Note: the PDK is modified. The flow below ran on ASAP7 with modified .lib files, in which the cells' delays, pin capacitances and power were randomly rescaled. The results are therefore not those of the original ASAP7. The other PDK files (.lef, .gds, wire RC) are unchanged.

<file path="src/rtl/psum_reduce_unit.sv">
`default_nettype none
// ============================================================================
//  Module      : psum_reduce_unit
//  Description : Reduces a frame of partial-sum rows (COL signed lanes per
//                row) to one signed frame total, either a plain sum or a sum
//                of absolute values. It has a two-stage pipeline: lane
//                conditioning, then an adder tree that feeds the accumulator.
//                A frame closes on in_last or when it reaches MAX_ROWS rows.
//  Revision    : 1.0 - initial release
// ============================================================================
module psum_reduce_unit #(
   parameter int COL      = 8,
   parameter int BW_PSUM  = 20,
   parameter int MAX_ROWS = 16,
   localparam int ROW_W   = $clog2(MAX_ROWS) + 1,
   localparam int SUM_W   = BW_PSUM + 1 + $clog2(COL) + $clog2(MAX_ROWS)
) (
   input  logic                   clk,
   input  logic                   reset,
   input  logic                   in_valid,
   output logic                   in_ready,
   input  logic [COL*BW_PSUM-1:0] in_data,
   input  logic                   in_last,
   input  logic                   mode,
   output logic                   out_valid,
   input  logic                   out_ready,
   output logic [SUM_W-1:0]       out_sum,
   output logic [ROW_W-1:0]       out_count,
   output logic                   out_overrun
);

   // Sign-extension width used to grow a conditioned lane to accumulator width
   localparam int EXT_W = SUM_W - BW_PSUM - 1;
   // Row count just before the row that force-closes a frame
   localparam logic [ROW_W-1:0] LAST_CNT = ROW_W'(MAX_ROWS - 1);

   typedef enum logic [1:0] {
      IDLE  = 2'd0,
      ACCUM = 2'd1,
      DRAIN = 2'd2,
      HOLD  = 2'd3
   } state_t;

   state_t                   state;
   logic                     r_mode;
   logic [ROW_W-1:0]         r_count;
   logic                     r_overrun;
   logic                     r_s1_valid;
   logic [COL-1:0][BW_PSUM:0] r_s1;
   logic [SUM_W-1:0]         r_acc;

   logic                     w_xfer;
   logic                     w_mode_eff;
   logic [COL-1:0][BW_PSUM:0] w_s1_next;
   logic [SUM_W-1:0]         w_tree_sum;
   logic [SUM_W-1:0]         w_acc_next;

   assign w_xfer     = in_valid & in_ready;
   // The first row of a frame uses the live mode; later rows use the latched one
   assign w_mode_eff = (state == IDLE) ? mode : r_mode;
   assign w_acc_next = r_acc + w_tree_sum;

   // Stage-1 lane conditioning: widen by one bit so abs of the most negative value fits
   always_comb begin : b_lane_cond
      logic [BW_PSUM-1:0] lane;
      logic [BW_PSUM:0]   ext;
      w_s1_next = '0;
      for (int k = 0; k < COL; k++) begin
         lane = in_data[k*BW_PSUM +: BW_PSUM];
         ext  = {lane[BW_PSUM-1], lane};
         if (w_mode_eff && ext[BW_PSUM]) begin
            w_s1_next[k] = -ext;
         end else begin
            w_s1_next[k] = ext;
         end
      end
   end

   // Stage-2 lane adder tree at full accumulator precision
   always_comb begin : b_tree
      w_tree_sum = '0;
      for (int k = 0; k < COL; k++) begin
         w_tree_sum = w_tree_sum + {{EXT_W{r_s1[k][BW_PSUM]}}, r_s1[k]};
      end
   end

   // Datapath pipeline: stage-1 register and frame accumulator
   always_ff @(posedge clk) begin
      if (!reset) begin
         r_s1_valid <= 1'b0;
         r_s1       <= '0;
         r_acc      <= '0;
      end else begin
         r_s1_valid <= w_xfer;
         if (w_xfer) begin
            r_s1 <= w_s1_next;
         end
         if (w_xfer && (state == IDLE)) begin
            r_acc <= '0;
         end else if (r_s1_valid) begin
            r_acc <= w_acc_next;
         end
      end
   end

   // Frame control FSM with registered handshake and result outputs
   always_ff @(posedge clk) begin
      if (!reset) begin
         state       <= IDLE;
         in_ready    <= 1'b0;
         r_mode      <= 1'b0;
         r_count     <= '0;
         r_overrun   <= 1'b0;
         out_valid   <= 1'b0;
         out_sum     <= '0;
         out_count   <= '0;
         out_overrun <= 1'b0;
      end else begin
         case (state)
            IDLE: begin
               in_ready <= 1'b1;
               if (w_xfer) begin
                  r_mode    <= mode;
                  r_count   <= ROW_W'(1);
                  r_overrun <= 1'b0;
                  if (in_last) begin
                     state    <= DRAIN;
                     in_ready <= 1'b0;
                  end else begin
                     state <= ACCUM;
                  end
               end
            end
            ACCUM: begin
               if (w_xfer) begin
                  r_count <= r_count + ROW_W'(1);
                  if (in_last || (r_count == LAST_CNT)) begin
                     state     <= DRAIN;
                     in_ready  <= 1'b0;
                     r_overrun <= ~in_last;
                  end
               end
            end
            DRAIN: begin
               // Closing row is in stage 1; it lands in the accumulator at this edge
               if (r_s1_valid) begin
                  state       <= HOLD;
                  out_valid   <= 1'b1;
                  out_sum     <= w_acc_next;
                  out_count   <= r_count;
                  out_overrun <= r_overrun;
               end
            end
            HOLD: begin
               if (out_ready) begin
                  state     <= IDLE;
                  out_valid <= 1'b0;
                  in_ready  <= 1'b1;
               end
            end
            default: begin
               state     <= IDLE;
               in_ready  <= 1'b0;
               out_valid <= 1'b0;
            end
         endcase
      end
   end

endmodule
`default_nettype wire

</file>
<file path="config.mk">
export PLATFORM = asap7
export DESIGN_NAME = psum_reduce_unit
export DESIGN_NICKNAME = d
export VERILOG_FILES = /design/src/rtl/psum_reduce_unit.sv
export SDC_FILE = /design/constraint.sdc
export NUM_CORES = 1
export LEC_CHECK = 0
export BC_NLDM_LIB_FILES = /design/modified/asap7sc7p5t_AO_RVT_FF_nldm_211120.lib /design/modified/asap7sc7p5t_INVBUF_RVT_FF_nldm_220122.lib /design/modified/asap7sc7p5t_OA_RVT_FF_nldm_211120.lib /design/modified/asap7sc7p5t_SIMPLE_RVT_FF_nldm_211120.lib /design/modified/asap7sc7p5t_SEQ_RVT_FF_nldm_220123.lib
export BUFFER_PORTS_ARGS = -buffer_cell BUFx2_ASAP7_75t_R
export CORE_ASPECT_RATIO = 0.6
export CORE_MARGIN = 3
export CORE_UTILIZATION = 46
export CORNER = BC
export DETAILED_ROUTE_END_ITERATION = 6
export PLACE_DENSITY = 0.73
export SYNTH_ARGS = -nofsm -noshare
export SYNTH_HDL_FRONTEND = slang
export SYNTH_SLANG_ARGS = --single-unit
</file>
<file path="constraint.sdc">
# times in ps, capacitances in fF
create_clock -name clk -period 645 [get_ports clk]
set_input_delay 96.75 -clock clk [delete_from_list [all_inputs] [get_ports clk]]
set_output_delay 96.75 -clock clk [all_outputs]
set_load 0.5 [all_outputs]
</file>
<file path="asap7_excerpts/config.mk">
# From asap7/config.mk (excerpt)
# A value set with ?= is a default, which the design's own settings replace.
export DONT_USE_CELLS          = *x1p*_ASAP7* *xp*_ASAP7*
export DONT_USE_CELLS          += SDF* ICG*
export MIN_ROUTING_LAYER       ?= M2
export MIN_CLK_ROUTING_LAYER   ?= M4
export MAX_ROUTING_LAYER       ?= M7
</file>
<file path="asap7_excerpts/tech.lef">
# From asap7/lef/asap7_tech_1x_201209.lef (excerpt)
LAYER M2
  TYPE ROUTING ;
  DIRECTION HORIZONTAL ;
  WIDTH 0.018 ;
  PITCH 0.045 0.036 ;
END M2
LAYER M3
  TYPE ROUTING ;
  DIRECTION VERTICAL ;
  PITCH 0.036 ;
  WIDTH 0.018 ;
END M3
LAYER M4
  TYPE ROUTING ;
  DIRECTION HORIZONTAL ;
  PITCH 0.048 ;
  WIDTH 0.024 ;
END M4
LAYER M5
  TYPE ROUTING ;
  DIRECTION VERTICAL ;
  PITCH 0.048 ;
  WIDTH 0.024 ;
END M5
LAYER M6
  TYPE ROUTING ;
  DIRECTION HORIZONTAL ;
  PITCH 0.064 ;
  WIDTH 0.032 ;
END M6
LAYER M7
  TYPE ROUTING ;
  DIRECTION VERTICAL ;
  PITCH 0.064 ;
  WIDTH 0.032 ;
  TYPE ROUTING ;
  DIRECTION VERTICAL ;
END M7
# From asap7/lef/asap7sc7p5t_28_R_1x_220121a.lef (excerpt)
SITE asap7sc7p5t
  CLASS CORE ;
  SIZE 0.054 BY 0.270 ;
END asap7sc7p5t
</file>
<file path="asap7_excerpts/setRC.tcl">
# From asap7/setRC.tcl (excerpt)
# Resistance in kohm and capacitance in fF, per um of wire. Final timing uses extracted values instead.
set_layer_rc -layer M2 -resistance 4.62311E-02 -capacitance 1.84542E-01
set_layer_rc -layer M3 -resistance 3.63251E-02 -capacitance 1.53955E-01
set_layer_rc -layer M4 -resistance 2.03083E-02 -capacitance 1.89434E-01
set_layer_rc -layer M5 -resistance 1.93005E-02 -capacitance 1.71593E-01
set_layer_rc -layer M6 -resistance 1.18619E-02 -capacitance 1.76146E-01
set_layer_rc -layer M7 -resistance 1.25311E-02 -capacitance 1.47030E-01
set_wire_rc -signal -resistance 3.23151E-02 -capacitance 1.73323E-01
set_wire_rc -clock -resistance 5.13971E-02 -capacitance 1.44549E-01
</file>
<file path="asap7_excerpts/modified/cells.lib">
/* modified .lib: these are not the original PDK's values */
/* Excerpt of the modified library that the flow read. It holds, for a selection of cell families,
   the type with the most total area after synthesis of the first run. Some cells of the worst setup
   path after synthesis of the first run are included. Some of that path's arcs have their delay
   table, with only the index points near the path's slews and loads. Further tables are examples,
   with their first few index points only. Units and nominal conditions, the same in each file, are
   given once. Other cells, attributes and tables are omitted. */
/* /design/modified/asap7sc7p5t_AO_RVT_FF_nldm_211120.lib (modified) */
library (asap7sc7p5t_AO_RVT_FF_nldm_211120) {
  delay_model : table_lookup;
  capacitive_load_unit (1,ff);
  leakage_power_unit : "1pW";
  time_unit : "1ps";
  voltage_unit : "1V";
  nom_voltage : 0.77;
  lu_table_template (delay_template_7x7_x1) {
    variable_1 : input_net_transition;
    variable_2 : total_output_net_capacitance;
  }
  cell (AO21x1_ASAP7_75t_R) {
    area : 0.08748;
    leakage_power () {
      value : 150.088;
    }
    pin (Y) {
      direction : output;
      function : "(A1 * A2) + (B)";
      timing () {
        related_pin : "A1";
        timing_sense : positive_unate;
        timing_type : combinational;
        cell_rise (delay_template_7x7_x1) {
          index_1 ("10, 20");
          index_2 ("0.72, 1.44, 2.88");
          values ( \
            "10.809, 12.6735, 16.0033", \
            "11.9986, 13.8972, 17.2624" \
          );
        }
      }
    }
    pin (A1) {
      direction : input;
      capacitance : 0.632408;
      rise_capacitance : 0.632408;
      fall_capacitance : 0.623829;
    }
    pin (A2) {
      direction : input;
      capacitance : 0.646856;
      rise_capacitance : 0.646856;
      fall_capacitance : 0.646681;
    }
    pin (B) {
      direction : input;
      capacitance : 0.647152;
      rise_capacitance : 0.639354;
      fall_capacitance : 0.647152;
    }
  }
}
/* /design/modified/asap7sc7p5t_INVBUF_RVT_FF_nldm_220122.lib (modified) */
library (asap7sc7p5t_INVBUF_RVT_FF_nldm_211120) {
  lu_table_template (delay_template_7x7_x1) {
    variable_1 : input_net_transition;
    variable_2 : total_output_net_capacitance;
  }
  cell (BUFx2_ASAP7_75t_R) {
    area : 0.0729;
    leakage_power () {
      value : 113.072;
    }
    pin (Y) {
      direction : output;
      function : "A";
      timing () {
        related_pin : "A";
        timing_sense : positive_unate;
        timing_type : combinational;
        cell_fall (delay_template_7x7_x1) {
          index_1 ("5, 10");
          index_2 ("5.76, 11.52");
          values ( \
            "14.76, 20.0359", \
            "15.9838, 21.2581" \
          );
        }
      }
    }
    pin (A) {
      direction : input;
      capacitance : 0.467404;
      rise_capacitance : 0.467404;
      fall_capacitance : 0.467132;
    }
  }
  cell (INVx1_ASAP7_75t_R) {
    area : 0.04374;
    leakage_power () {
      value : 32.9424;
    }
    pin (Y) {
      direction : output;
      function : "!A";
      timing () {
        related_pin : "A";
        timing_sense : negative_unate;
        timing_type : combinational;
        cell_rise (delay_template_7x7_x1) {
          index_1 ("5, 10");
          index_2 ("1.44, 2.88, 5.76");
          values ( \
            "4.76071, 7.32886, 12.3942", \
            "5.87751, 8.43409, 13.5258" \
          );
        }
      }
    }
    pin (A) {
      direction : input;
      capacitance : 0.724739;
      rise_capacitance : 0.724699;
      fall_capacitance : 0.724739;
    }
  }
}
/* /design/modified/asap7sc7p5t_OA_RVT_FF_nldm_211120.lib (modified) */
library (asap7sc7p5t_OA_RVT_FF_nldm_211120) {
  lu_table_template (delay_template_7x7_x1) {
    variable_1 : input_net_transition;
    variable_2 : total_output_net_capacitance;
  }
  power_lut_template (power_template_7x7_x1) {
    variable_1 : input_transition_time;
    variable_2 : total_output_net_capacitance;
  }
  cell (OA211x2_ASAP7_75t_R) {
    area : 0.11664;
    leakage_power () {
      value : 109.87;
    }
    pin (Y) {
      direction : output;
      function : "(A1 * B * C) + (A2 * B * C)";
      timing () {
        related_pin : "A1";
        timing_sense : positive_unate;
        timing_type : combinational;
        cell_rise (delay_template_7x7_x1) {
          index_1 ("5, 10");
          index_2 ("1.44, 2.88, 5.76");
          values ( \
            "13.7449, 15.7929, 19.1754", \
            "14.7529, 16.7329, 20.1317" \
          );
        }
      }
      internal_power () {
        related_pin : "C";
        when : "(!A1 * A2 * B)";
        rise_power (power_template_7x7_x1) {
          index_1 ("5, 10");
          index_2 ("1.44, 2.88, 5.76");
          values ( \
            "0.258802, 0.265568, 0.275981", \
            "0.256402, 0.262939, 0.273442" \
          );
        }
      }
    }
    pin (A1) {
      direction : input;
      capacitance : 0.541166;
      rise_capacitance : 0.536639;
      fall_capacitance : 0.541166;
    }
    pin (A2) {
      direction : input;
      capacitance : 0.570419;
      rise_capacitance : 0.570067;
      fall_capacitance : 0.570419;
    }
    pin (B) {
      direction : input;
      capacitance : 0.437017;
      rise_capacitance : 0.437017;
      fall_capacitance : 0.430291;
    }
    pin (C) {
      direction : input;
      capacitance : 0.447261;
      rise_capacitance : 0.447261;
      fall_capacitance : 0.439142;
    }
  }
}
/* /design/modified/asap7sc7p5t_SIMPLE_RVT_FF_nldm_211120.lib (modified) */
library (asap7sc7p5t_SIMPLE_RVT_FF_nldm_250407) {
  lu_table_template (delay_template_7x7) {
    variable_1 : input_net_transition;
    variable_2 : total_output_net_capacitance;
  }
  power_lut_template (power_template_7x7) {
    variable_1 : input_transition_time;
    variable_2 : total_output_net_capacitance;
  }
  cell (AND3x1_ASAP7_75t_R) {
    area : 0.08748;
    cell_leakage_power : 86.4063;
    leakage_power () {
      value : 86.4063;
    }
    pin (Y) {
      direction : output;
      function : "(A * B * C)";
    }
    pin (A) {
      direction : input;
      capacitance : 0.54879;
      rise_capacitance : 0.548034;
      fall_capacitance : 0.54879;
    }
    pin (B) {
      direction : input;
      capacitance : 0.514455;
      rise_capacitance : 0.514455;
      fall_capacitance : 0.505072;
    }
    pin (C) {
      direction : input;
      capacitance : 0.54215;
      rise_capacitance : 0.54215;
      fall_capacitance : 0.532122;
    }
  }
  cell (AND4x1_ASAP7_75t_R) {
    area : 0.10206;
    pin (Y) {
      direction : output;
      function : "(A * B * C * D)";
      timing () {
        related_pin : "D";
        timing_sense : positive_unate;
        timing_type : combinational;
        cell_rise (delay_template_7x7) {
          index_1 ("10, 20");
          index_2 ("0.72, 1.44, 2.88");
          values ( \
            "16.6032, 18.7665, 22.3935", \
            "17.3833, 19.5463, 23.1705" \
          );
        }
      }
    }
    pin (A) {
      direction : input;
      capacitance : 0.552376;
      rise_capacitance : 0.551366;
      fall_capacitance : 0.552376;
    }
    pin (B) {
      direction : input;
      capacitance : 0.515642;
      rise_capacitance : 0.515642;
      fall_capacitance : 0.506785;
    }
    pin (C) {
      direction : input;
      capacitance : 0.514173;
      rise_capacitance : 0.514173;
      fall_capacitance : 0.504531;
    }
    pin (D) {
      direction : input;
      capacitance : 0.529247;
      rise_capacitance : 0.529247;
      fall_capacitance : 0.518992;
    }
  }
  cell (FAx1_ASAP7_75t_R) {
    area : 0.20412;
    cell_leakage_power : 142.521;
    leakage_power () {
      value : 142.521;
    }
    pin (CON) {
      direction : output;
      function : "(!A * !B) + (!A * !CI) + (!B * !CI)";
      internal_power () {
        related_pin : "CI";
        rise_power (power_template_7x7) {
          index_1 ("5, 10");
          index_2 ("0.72, 1.44, 2.88");
          values ( \
            "0.704745, 0.709599, 0.713174", \
            "0.694374, 0.701985, 0.708559" \
          );
        }
      }
    }
    pin (SN) {
      direction : output;
      function : "(A * B * !CI) + (A * !B * CI) + (!A * B * CI) + (!A * !B * !CI)";
      timing () {
        related_pin : "A";
        timing_sense : non_unate;
        timing_type : combinational;
        cell_fall (delay_template_7x7) {
          index_1 ("10, 20");
          index_2 ("2.88, 5.76");
          values ( \
            "29.2958, 48.1987", \
            "30.6005, 49.522" \
          );
        }
      }
    }
    pin (A) {
      direction : input;
      capacitance : 1.85938;
      rise_capacitance : 1.85938;
      fall_capacitance : 1.85767;
    }
    pin (B) {
      direction : input;
      capacitance : 2.0402;
      rise_capacitance : 2.03723;
      fall_capacitance : 2.0402;
    }
    pin (CI) {
      direction : input;
      capacitance : 1.50267;
      rise_capacitance : 1.50063;
      fall_capacitance : 1.50267;
    }
  }
  cell (NAND2x1_ASAP7_75t_R) {
    area : 0.08748;
    cell_leakage_power : 123.409;
    leakage_power () {
      value : 123.409;
    }
    pin (Y) {
      direction : output;
      function : "(!A) + (!B)";
      timing () {
        related_pin : "B";
        timing_sense : negative_unate;
        timing_type : combinational;
        cell_rise (delay_template_7x7) {
          index_1 ("5, 10, 20");
          index_2 ("5.76, 11.52");
          values ( \
            "14.5727, 25.6522", \
            "15.7895, 26.9044", \
            "18.2634, 29.4186" \
          );
        }
      }
    }
    pin (A) {
      direction : input;
      capacitance : 1.15451;
      rise_capacitance : 1.15451;
      fall_capacitance : 1.11848;
    }
    pin (B) {
      direction : input;
      capacitance : 1.15619;
      rise_capacitance : 1.15447;
      fall_capacitance : 1.15619;
    }
  }
  cell (NOR2x1_ASAP7_75t_R) {
    area : 0.08748;
    cell_leakage_power : 63.7633;
    leakage_power () {
      value : 63.7633;
    }
    pin (Y) {
      direction : output;
      function : "(!A * !B)";
      timing () {
        related_pin : "A";
        timing_sense : negative_unate;
        timing_type : combinational;
        cell_rise (delay_template_7x7) {
          index_1 ("5, 10");
          index_2 ("0.72, 1.44");
          values ( \
            "5.01103, 6.40619", \
            "5.91112, 7.35081" \
          );
        }
      }
    }
    pin (A) {
      direction : input;
      capacitance : 1.25286;
      rise_capacitance : 1.21066;
      fall_capacitance : 1.25286;
    }
    pin (B) {
      direction : input;
      capacitance : 1.26982;
      rise_capacitance : 1.26982;
      fall_capacitance : 1.26756;
    }
  }
  cell (OR3x1_ASAP7_75t_R) {
    area : 0.08748;
    cell_leakage_power : 90.2803;
    leakage_power () {
      value : 90.2803;
    }
    pin (Y) {
      direction : output;
      function : "(A) + (B) + (C)";
    }
    pin (A) {
      direction : input;
      capacitance : 0.627547;
      rise_capacitance : 0.627547;
      fall_capacitance : 0.626368;
    }
    pin (B) {
      direction : input;
      capacitance : 0.58866;
      rise_capacitance : 0.577402;
      fall_capacitance : 0.58866;
    }
    pin (C) {
      direction : input;
      capacitance : 0.620417;
      rise_capacitance : 0.607836;
      fall_capacitance : 0.620417;
    }
  }
  cell (OR4x1_ASAP7_75t_R) {
    area : 0.10206;
    pin (Y) {
      direction : output;
      function : "(A) + (B) + (C) + (D)";
      timing () {
        related_pin : "D";
        timing_sense : positive_unate;
        timing_type : combinational;
        cell_fall (delay_template_7x7) {
          index_1 ("10, 20, 40");
          index_2 ("0.72, 1.44");
          values ( \
            "21.8061, 24.1928", \
            "23.0562, 25.4495", \
            "25.0288, 27.4729" \
          );
        }
      }
    }
    pin (A) {
      direction : input;
      capacitance : 0.630653;
      rise_capacitance : 0.630653;
      fall_capacitance : 0.629165;
    }
    pin (B) {
      direction : input;
      capacitance : 0.589099;
      rise_capacitance : 0.578058;
      fall_capacitance : 0.589099;
    }
    pin (C) {
      direction : input;
      capacitance : 0.587841;
      rise_capacitance : 0.575679;
      fall_capacitance : 0.587841;
    }
    pin (D) {
      direction : input;
      capacitance : 0.605225;
      rise_capacitance : 0.592003;
      fall_capacitance : 0.605225;
    }
  }
  cell (XNOR2x2_ASAP7_75t_R) {
    area : 0.16038;
    cell_leakage_power : 172.889;
    leakage_power () {
      value : 172.889;
    }
    pin (Y) {
      direction : output;
      function : "(A * B) + (!A * !B)";
    }
    pin (A) {
      direction : input;
      capacitance : 0.833325;
      rise_capacitance : 0.828389;
      fall_capacitance : 0.833325;
    }
    pin (B) {
      direction : input;
      capacitance : 0.781042;
      rise_capacitance : 0.781042;
      fall_capacitance : 0.707027;
    }
  }
  cell (XOR2x2_ASAP7_75t_R) {
    area : 0.16038;
    pin (Y) {
      direction : output;
      function : "(A * !B) + (!A * B)";
      timing () {
        related_pin : "B";
        timing_sense : non_unate;
        timing_type : combinational;
        cell_rise (delay_template_7x7) {
          index_1 ("5, 10, 20, 40, 80");
          index_2 ("1.44, 2.88, 5.76");
          values ( \
            "22.3309, 24.792, 29.0036", \
            "23.8686, 26.3367, 30.5377", \
            "26.6512, 29.1172, 33.3203", \
            "30.8142, 33.2692, 37.4669", \
            "36.8829, 39.3412, 43.5468" \
          );
        }
      }
    }
    pin (A) {
      direction : input;
      capacitance : 0.766786;
      rise_capacitance : 0.707414;
      fall_capacitance : 0.766786;
    }
    pin (B) {
      direction : input;
      capacitance : 0.83294;
      rise_capacitance : 0.83294;
      fall_capacitance : 0.827904;
    }
  }
}
/* /design/modified/asap7sc7p5t_SEQ_RVT_FF_nldm_220123.lib (modified) */
library (asap7sc7p5t_SEQ_RVT_FF_nldm_220123) {
  lu_table_template (delay_template_7x7) {
    variable_1 : input_net_transition;
    variable_2 : total_output_net_capacitance;
  }
  power_lut_template (passive_power_template_7x1) {
    variable_1 : input_transition_time;
  }
  cell (DFFHQNx1_ASAP7_75t_R) {
    area : 0.2916;
    leakage_power () {
      value : 224.54;
    }
    pin (QN) {
      direction : output;
      function : "IQN";
      timing () {
        related_pin : "CLK";
        timing_sense : non_unate;
        timing_type : rising_edge;
        cell_fall (delay_template_7x7) {
          index_1 ("5, 10");
          index_2 ("0.72, 1.44");
          values ( \
            "22.5547, 25.0523", \
            "23.6222, 26.122" \
          );
        }
      }
    }
    pin (CLK) {
      direction : input;
      capacitance : 0.595091;
      rise_capacitance : 0.589892;
      fall_capacitance : 0.595091;
      internal_power () {
        when : "(!D * !QN)";
        fall_power (passive_power_template_7x1) {
          index_1 ("5, 10, 20");
          values ( \
            "1.03651, 1.02815, 1.0207" \
          );
        }
      }
    }
    pin (D) {
      direction : input;
      capacitance : 0.708339;
      rise_capacitance : 0.708339;
      fall_capacitance : 0.705952;
    }
    ff (IQN,IQNN) {
      clocked_on : "CLK";
      next_state : "!D";
    }
  }
}
</file>
# results with the modified .lib
; ---- Cells and area after synthesis of the first run, for the excerpt's cell types
[synth_cells_by_type]
columns = cell, n, area_um2
row1 = DFFHQNx1, 242, 70.567
row2 = FAx1, 161, 32.863
row3 = OA211x2, 180, 20.995
row4 = XNOR2x2, 107, 17.161
row5 = XOR2x2, 98, 15.717
row6 = INVx1, 308, 13.472
row7 = AO21x1, 149, 13.035
row8 = NAND2x1, 141, 12.335
row9 = BUFx2, 109, 7.946
row10 = OR3x1, 53, 4.636
row11 = AND3x1, 52, 4.549
row12 = AND4x1, 12, 1.225
row13 = OR4x1, 12, 1.225
row14 = NOR2x1, 11, 0.962
row15 = types not in the excerpt (22), 341, 36.931
row16 = all cells, 1976, 253.619

; ---- Slew, load and delay along the worst setup path after synthesis of the first run
; OpenSTA, ideal clock, no wires.
[synth_launch]
kind = reg2reg
launch_clk_at_ps = 0.0
[synth_path_arcs]
columns = cell, pins, edges, in_slew_ps, output_load_fF, arc_delay_ps
row1 = DFFHQNx1, CLK -> QN, rise -> fall, 0.0, 0.72, 21.5
row2 = INVx1, A -> Y, fall -> rise, 9.0, 2.49, 7.5
row3 = FAx1, A -> SN, rise -> fall, 11.4, 3.76, 35.3
row4 = OR4x1, D -> Y, fall -> fall, 30.5, 0.47, 23.2
row5 = BUFx2, A -> Y, fall -> fall, 7.3, 6.55, 16.0
row6 = NAND2x1, B -> Y, fall -> rise, 14.6, 8.64, 22.5
row7 = XOR2x2, B -> Y, rise -> rise, 41.2, 2.04, 32.0
row8 = FAx1, B -> SN, rise -> fall, 10.6, 3.13, 30.6
row9 = XOR2x2, A -> Y, fall -> rise, 26.2, 5.04, 32.7
row10 = AND4x1, D -> Y, rise -> rise, 18.5, 2.43, 21.9
row11 = AO21x1, A1 -> Y, rise -> rise, 15.3, 1.02, 12.2
row12 = AO31x2, B -> Y, rise -> rise, 7.8, 0.83, 13.9
row13 = XOR2x2, B -> Y, rise -> rise, 6.6, 1.11, 22.2
row14 = OA211x2, A1 -> Y, rise -> rise, 7.6, 0.71, 13.2
[synth_capture]
arrival_time_ps = 304.9
t_required_ps = 634.5
setup_slack_ps = 329.7

# results with the modified .lib
==> implementation parameters, run 1 <==
Parameter                              Value

Synth
  Mapped Area    254 µm²
  Part of the Yosys area used for sequential elements    approximately 28%
  Cell count after synthesis    1976
  Post-synth net total    ~2300
  Count of cell types in the netlist    36
  Yosys top cell area share    between 20 and 30%
  Mean Syn Cell Area    0.128 µm²
  Count of state elements after synthesis    around 240
  Area contributors post-synth    DFFHQNx1_ASAP7_75t_R 28%, FAx1_ASAP7_75t_R 13%, OA211x2_ASAP7_75t_R 8.3%
  Post-synth top area cell    DFFHQNx1_ASAP7_75t_R
  Number of synthesis warnings    1

Clocking
  Number of sinks handled by clock tree synthesis    242
  Clk pin slew, worst setup/hold paths    ~12 ps
  TritonCTS clock tree    done
  Number of buffers added for setup after CTS    0
  Worst-skew pair later-pin latency    49 ps
  Clock tree root driver cell    BUFx8_ASAP7_75t_R
  Total clock buffers created by CTS    16
  Number of cells upsized or downsized after cts    0
  Post-CTS Hold Buffers    0
  Number of buffers on the longest clock path    3
  H-tree Lvls    1

Cells and area
  Share of post-route cells with drive strength above 1    41.0%
  Antenna fix cells    0
  Filler cells    ~2600
  Post-layout instance count excluding filler cells    between 2000 and 2500
  Synth-to-Final Area Change    7.65%
  Number of nets at the end of the flow    roughly 2400

Place
  Port Buffers    201
  Dpl cells    2241
  Total half-perimeter wirelength after legalization and detailed placement    approximately 5300 µm
  Final GP Congestion    a little over 0.6
  Worst slack at placement    a little over 300 ps

Routing
  DRT Pass-1 Iters    4
  Vias after detailed routing    between 15000 and 20000
  Wl on M2    between 2000 and 2500 µm
  Routed WL    approximately 6500 µm
  Routed WL per cell    approximately 2.9 µm
  Ratio of routed vias to standard cells    7.87
  Initial drt markers    between 500 and 600
  M3 wire length    approximately 2600 µm
  M4 routed wirelength    1100 µm
  Antenna viol nets, final    0
  Post-route DRC violation count    0

Worst hold path
  Class of the tightest hold or removal check    reg2reg

STA
  Unrepaired setup endpoints after global routing    no
  Clock skew after layout    around 6.1 ps
  Transition time at the pin with the least slew margin    ~210 ps
  Number of failing setup endpoints in the final timing report    0
  Final period utilization    roughly 53%
  Final-layout setup total negative slack    0 ps
  Achievable Freq    roughly 3000 MHz
  Number of hold violations in the final report    0
  Remaining max-slew budget at the tightest pin    34.1%
  Smallest setup slack after layout    ~300 ps
  Final Max Tran Viols    0
  Clock period minus final worst setup slack    340 ps

Floorplan
  Number of rows in the core area    66
  Floorplan die area    just under 900 µm²
  I/O pin count    between 200 and 250
  Die Height    approximately 24 µm
  Die width    36.3 µm
  Initial standard-cell utilization of the core    a little under half
  Placeable core region    539 µm²

GRT
  Total track usage    under 10%
  Largest net degree at the start of global routing    about 130
  GRT overflow    0
  Number of global-route vias before repair    about 16000
  First-pass GRT wire length    around 9600 µm

Run status
  Result of the run    complete, no violations

Critical path
  Peak fanout along the critical path    10
  Worst Path Class, Setup    reg2reg
  Req. time, crit path    between 600 and 700 ps
  Crit path launch type    flop
  CP arrival    382 ps
  Critical path capture point type    flop

Flow run
  Max capacitance violation total    0
-- kinds of logic (layout without fill, tap and decap cells) --
group	after synthesis	count (layout)	share of synthesized area, %
and+or+nand+nor	388	388	14.0
xor gates and xnor gates	207	207	13.1
adders and majority gates	183	183	14.1
AOI/OAI and AO/OA	539	539	22.5
DFF	242	242	27.8
buffers and inverters	417	542	8.44
-- worst max-delay path, cell delays in order, from the launching register on --
cell                  delay, ps
DFFHQNx1_ASAP7_75t_R         24
INVx1_ASAP7_75t_R             8
FAx1_ASAP7_75t_R             39
OR4x1_ASAP7_75t_R            41
NAND2x1_ASAP7_75t_R          29
XOR2x2_ASAP7_75t_R           33
FAx1_ASAP7_75t_R             33
XOR2x2_ASAP7_75t_R           37
AND4x1_ASAP7_75t_R           23
AO21x1_ASAP7_75t_R           13
AO31x2_ASAP7_75t_R           15
XOR2x2_ASAP7_75t_R           23
OA211x2_ASAP7_75t_R          13
-- registers in the layout, indices dropped and copies added (netlist names), 2 cells and up --
signal and count:
state 2, r_s1 168, r_acc 28, out_count 5, out_sum 28, r_count 5
-- Yosys cell counts --
cell type and number:
INVx1_ASAP7_75t_R 308, DFFHQNx1_ASAP7_75t_R 242, OA211x2_ASAP7_75t_R 180, FAx1_ASAP7_75t_R 161
AO21x1_ASAP7_75t_R 149, NAND2x1_ASAP7_75t_R 141, OA21x2_ASAP7_75t_R 141, BUFx2_ASAP7_75t_R 109
XNOR2x2_ASAP7_75t_R 107, XOR2x2_ASAP7_75t_R 98, OR3x1_ASAP7_75t_R 53, AND3x1_ASAP7_75t_R 52
AND2x2_ASAP7_75t_R 45, OAI21x1_ASAP7_75t_R 41, OR2x2_ASAP7_75t_R 26, MAJx2_ASAP7_75t_R 22
OR5x1_ASAP7_75t_R 20, AOI21x1_ASAP7_75t_R 15, AND4x1_ASAP7_75t_R 12, OR4x1_ASAP7_75t_R 12
NOR2x1_ASAP7_75t_R 11, AND5x1_ASAP7_75t_R 6, AO221x1_ASAP7_75t_R 3, AO22x1_ASAP7_75t_R 3
NOR3x1_ASAP7_75t_R 3, AO211x2_ASAP7_75t_R 2, AOI211x1_ASAP7_75t_R 2, NAND3x1_ASAP7_75t_R 2
OR3x2_ASAP7_75t_R 2, OR3x4_ASAP7_75t_R 2, AO31x2_ASAP7_75t_R 1, AO32x1_ASAP7_75t_R 1
AOI22x1_ASAP7_75t_R 1, OR4x2_ASAP7_75t_R 1, XNOR2x1_ASAP7_75t_R 1, XOR2x1_ASAP7_75t_R 1
-- worst paths after layout --
kind,from,slack (ps),depth (start not counted),endpoint
setup / recovery,r_s1[83],305,12,out_sum[24]
hold / removal,out_sum[2],30,1,out_sum[2]
setup reg to reg,r_s1[83],305,12,out_sum[24]
hold reg to reg,out_sum[2],30,1,out_sum[2]
-- per-layer routing --
| metal | vias up | global-route usage (%) | share of wire [%] |
|---|---|---|---|
| M7 | - | 0 | 0 |
| M6 | 0 | 0 | 0 |
| M5 | 0 | 3.15 | 6.4 |
| M4 | 182 | 3.89 | 17 |
| M3 | 1368 | 14.4 | 40 |
| M2 | 9857 | 21.1 | 36 |
| M1 | 6432 | - | - |
-- cell type report --
| cell class | count | area [µm²] | area share (%) |
|---|---|---|---|
| Timing Repair Buffer | 208 | 15.5 | 5.68 |
| Sequential cell | 242 | 70.6 | 25.8 |
| Tap cell | 166 | 4.84 | 1.77 |
| Inverter | 308 | 13.5 | 4.93 |
| Clock inverter | 2 | 0.452 | 0.166 |
| Clock buffer | 24 | 6.50 | 2.38 |
| Multi-Input combinational cell | 1317 | 162 | 59.2 |
-- placed cells by master, fill, tap and decap left out, drive strengths merged, types with 6 or more instances in the layout --
cell,instances
INV,309
DFFHQN,242
BUF,232
OA211,180
FA,161
AO21,149
OA21,141
NAND2,141
XNOR2,108
XOR2,99
OR3,57
AND3,52
AND2,45
OAI21,41
OR2,26
MAJ,22
OR5,20
AOI21,15
OR4,13
AND4,12
NOR2,11
AND5,6
-- stage by stage --
stage | cell area [µm²] | hold WS (ps) | utilization (%)
2_1_floorplan | 254 | 28.5 | -
3_3_place_gp | 266 | 30.0 | 49.4
3_5_place_dp | 266 | 29.8 | 49.4
4_1_cts | 273 | 30.3 | 50.7
5_1_grt | 273 | 31.1 | 50.7
6_report | 273 | 30.3 | 50.7
Power of run 1 is not shown: default switching activity piles up to over one toggle a cycle in this logic, so the estimate is an artifact.
==> inputs of run 2 (changes only) <==
--- a/config.mk
+++ b/config.mk
@@ -5,6 +5,7 @@
 export SDC_FILE = /design/constraint.sdc
 export NUM_CORES = 1
 export LEC_CHECK = 0
+export ABC_AREA = 1
 export BC_NLDM_LIB_FILES = /design/modified/asap7sc7p5t_AO_RVT_FF_nldm_211120.lib /design/modified/asap7sc7p5t_INVBUF_RVT_FF_nldm_220122.lib /design/modified/asap7sc7p5t_OA_RVT_FF_nldm_211120.lib /design/modified/asap7sc7p5t_SIMPLE_RVT_FF_nldm_211120.lib /design/modified/asap7sc7p5t_SEQ_RVT_FF_nldm_220123.lib
 export BUFFER_PORTS_ARGS = -buffer_cell BUFx2_ASAP7_75t_R
 export CORE_ASPECT_RATIO = 0.6
@@ -12,7 +13,7 @@
 export CORE_UTILIZATION = 46
 export CORNER = BC
 export DETAILED_ROUTE_END_ITERATION = 6
-export PLACE_DENSITY = 0.73
+export PLACE_DENSITY = 0.75
 export SYNTH_ARGS = -nofsm -noshare
 export SYNTH_HDL_FRONTEND = slang
 export SYNTH_SLANG_ARGS = --single-unit
==> constraint.sdc (replaced) <==
# times in ps, capacitances in fF
create_clock -name clk -period 310 [get_ports clk]
set_input_delay 46.5 -clock clk [delete_from_list [all_inputs] [get_ports clk]]
set_output_delay 46.5 -clock clk [all_outputs]
set_load 0.5 [all_outputs]
# results with the modified .lib
==> run 2 against run 1 <==
Fmax increased by 18%. Synthesized cell count increased by 17%. Register-to-register slack got worse by 280 ps. Critical endpoint is now out_sum[26]. Largest cell class unchanged.
==> implementation parameters, run 2 <==
Parameter                              Value

Run status
  Result of the run    complete, no violations (unchanged)

Synth
  Number of synthesis warnings    1 (unchanged)
  Yosys top cell area share    26.1% (was 27.8%)
  Post-synth ARST share    0% (unchanged)
  Cell count after synthesis    2309 (was 1976)
  Count of cell types in the netlist    43 (was 36)
  Post-synth top area cell    DFFHQNx1_ASAP7_75t_R (unchanged)
  Part of the Yosys area used for sequential elements    26.1% (was 27.8%)
  Mean Syn Cell Area    0.117 µm² (was 0.128 µm²)
  Mapped Area    270 µm² (was 254 µm²)
  Cell with the most instances after synthesis    INVx1_ASAP7_75t_R (unchanged)
  Area contributors post-synth    DFFHQNx1_ASAP7_75t_R 26%, FAx1_ASAP7_75t_R 12%, AO21x1_ASAP7_75t_R 12% (was DFFHQNx1_ASAP7_75t_R 28%, FAx1_ASAP7_75t_R 13%, OA211x2_ASAP7_75t_R 8.3%)
  Post-synth net total    2636 (was 2303)
  Count of state elements after synthesis    242 (unchanged)
  Leading register cell type out of synthesis    DFFHQNx1_ASAP7_75t_R (unchanged)
  List of most frequent post-synthesis cells    543 x INVx1_ASAP7_75t_R, 357 x AO21x1_ASAP7_75t_R, 242 x DFFHQNx1_ASAP7_75t_R, 161 x FAx1_ASAP7_75t_R, 138 x NOR2x1_ASAP7_75t_R (was 308 x INVx1_ASAP7_75t_R, 242 x DFFHQNx1_ASAP7_75t_R, 180 x OA211x2_ASAP7_75t_R, 161 x FAx1_ASAP7_75t_R, 149 x AO21x1_ASAP7_75t_R)

Flow run
  Max capacitance violation total    0 (unchanged)

STA
  Final-layout setup total negative slack    0 ps (unchanged)
  Number of hold violations in the final report    0 (unchanged)
  Unrepaired setup endpoints after global routing    no (unchanged)
  Smallest setup slack after layout    21.0 ps (was 305 ps)
  Transition time at the pin with the least slew margin    205 ps (was 211 ps)
  Clock skew after layout    5.81 ps (was 6.08 ps)
  Number of failing setup endpoints in the final timing report    0 (unchanged)
  Clock period minus final worst setup slack    289 ps (was 340 ps)
  Final Max Tran Viols    0 (unchanged)
  Remaining max-slew budget at the tightest pin    35.8% (was 34.1%)
  Achievable Freq    3460 MHz (was 2940 MHz)
  Final period utilization    93.2% (was 52.8%)

Routing
  M4 routed wirelength    1460 µm (was 1100 µm)
  Initial drt markers    477 (was 503)
  Vias after detailed routing    19700 (was 17800)
  Routed WL per cell    2.74 µm (was 2.86 µm)
  Antenna viol nets, final    0 (unchanged)
  M3 wire length    2860 µm (was 2610 µm)
  Routed WL    7260 µm (was 6480 µm)
  Wl on M2    2620 µm (was 2350 µm)
  DRT Pass-1 Iters    4 (unchanged)
  Post-route DRC violation count    0 (unchanged)
  Ratio of routed vias to standard cells    7.45 (was 7.87)

Critical path
  Worst Path Class, Setup    reg2reg (unchanged)
  Peak fanout along the critical path    3 (was 10)
  Length in cells of the worst reg-to-reg path    19 (was 12)
  Critical path capture point type    flop (unchanged)
  CP arrival    328 ps (was 382 ps)
  Setup slack of the most critical reg-to-reg path    21 ps (was 305 ps)
  Crit path launch type    flop (unchanged)
  Req. time, crit path    349 ps (was 686 ps)

Worst hold path
  Number of stages on the worst hold path    2 (was 1)
  Class of the tightest hold or removal check    in2reg (was reg2reg)

Cells and area
  Share of post-route cells with drive strength above 1    24.7% (was 41.0%)
  Commonest non-fill, non-tap cells in the layout    541 x INVx1_ASAP7_75t_R, 357 x AO21x1_ASAP7_75t_R, 242 x DFFHQNx1_ASAP7_75t_R (was 308 x INVx1_ASAP7_75t_R, 242 x DFFHQNx1_ASAP7_75t_R, 201 x BUFx2_ASAP7_75t_R)
  Largest registers in the final layout    r_s1: 168 flops, out_sum: 28 flops, r_acc: 28 flops (unchanged)
  Flip-flop count of the largest register, all copies and words added    168 (unchanged)
  Synth-to-Final Area Change    7.99% (was 7.65%)
  Number of nets at the end of the flow    2796 (was 2420)
  Utilization after layout    50.9% (was 50.7%)
  Most common library cell in the layout ignoring fill and taps    INVx1_ASAP7_75t_R (unchanged)
  Antenna fix cells    0 (unchanged)
  Largest register by flop count    r_s1 (unchanged)

Clocking
  Worst-skew pair later-pin latency    50 ps (was 49 ps)
  Clk pin slew, worst setup/hold paths    14 ps (was 12 ps)
  H-tree Lvls    1 (unchanged)
  Total clock buffers created by CTS    16 (unchanged)
  Number of sinks handled by clock tree synthesis    242 (unchanged)
  Clock tree root driver cell    BUFx8_ASAP7_75t_R (unchanged)
  Number of buffers on the longest clock path    3 (unchanged)
  TritonCTS clock tree    done (unchanged)
  Post-CTS Hold Buffers    0 (unchanged)
  Number of buffers added for setup after CTS    0 (unchanged)
  Number of cells upsized or downsized after cts    0 (unchanged)

Floorplan
  Die Height    24.8 µm (was 24.2 µm)
  Number of rows in the core area    68 (was 66)
  I/O pin count    202 (unchanged)
  Die width    37.3 µm (was 36.3 µm)
  Floorplan die area    923 µm² (was 878 µm²)
  Placeable core region    573 µm² (was 539 µm²)
  Initial standard-cell utilization of the core    47.1% (about the same)

Place
  Total half-perimeter wirelength after legalization and detailed placement    6160 µm (was 5270 µm)
  Final GP Congestion    0.643 (was 0.610)
  Worst slack at placement    26.0 ps (was 304 ps)
  Port Buffers    201 (unchanged)

GRT
  Largest net degree at the start of global routing    64 (was 134)
  Number of global-route vias before repair    18100 (was 16200)
  Total track usage    9.27% (was 8.65%)
  GRT overflow    0 (unchanged)
  First-pass GRT wire length    10700 µm (was 9600 µm)
## run 2: layout make-up
type | instances | area, µm²
Inverter | 555 | 24.6
Sequential cell | 242 | 70.6
Clock buffer | 22 | 6.15
Tap cell | 171 | 4.99
Clock inverter | 4 | 0.306
Multi-Input combinational cell | 1416 | 167
Fill cell | 2883 | 282
Timing Repair Buffer | 238 | 18.2
## run 2: worst paths after layout
path,start,end
worst max register to register,r_s1[128],out_sum[26]
worst min-delay path,in_data[60],r_s1[63]
worst max-delay path,r_s1[128],out_sum[26]
worst min register to register,out_overrun,out_overrun
## run 2: worst max-delay path, cell delays in order, from the launching register on
cell and delay [ps]:
DFFHQNx1_ASAP7_75t_R 35, FAx1_ASAP7_75t_R 25, FAx1_ASAP7_75t_R 18, INVx1_ASAP7_75t_R 7, FAx1_ASAP7_75t_R 15, INVx1_ASAP7_75t_R 7
FAx1_ASAP7_75t_R 23, INVx1_ASAP7_75t_R 9, NAND3x1_ASAP7_75t_R 11, INVx1_ASAP7_75t_R 6, FAx1_ASAP7_75t_R 12, INVx1_ASAP7_75t_R 8
NAND2x1_ASAP7_75t_R 7, AO21x1_ASAP7_75t_R 16, INVx1_ASAP7_75t_R 6, AO21x1_ASAP7_75t_R 17, AND2x2_ASAP7_75t_R 13, OAI21x1_ASAP7_75t_R 7
XOR2x2_ASAP7_75t_R 21, AOI21x1_ASAP7_75t_R 8
## run 2: per-layer routing
metal | vias up | part of all wire (%) | global-route usage [%]
M1 | 7082 | - | -
M2 | 10700 | 36 | 22.7
M3 | 1676 | 39 | 15.0
M4 | 219 | 20 | 5.76
M5 | 6 | 4.4 | 2.47
M6 | 0 | 0 | 0
M7 | - | 0 | 0
## run 2: cells by family after synthesis
logic type      count (synthesis)  share of synthesized area [%]
xor+xnor                      177                           10.6
flops                         242                           26.1
fa+ha+maj                     165                           12.4
buf+inv                       651                           12.1
compound gates                672                           25.0
simple gates                  402                           13.8
## run 2: through the flow
step	cells	instance area (µm²)	hold slack (ps)
after floorplan	2309	270	25.2
after global placement	2622	285	26.1
after detailed placement	2622	285	26.2
after CTS	2648	292	10.5
after global routing	2648	292	9.55
final	2648	292	11.5
Power of run 2 is left out for the same reason.
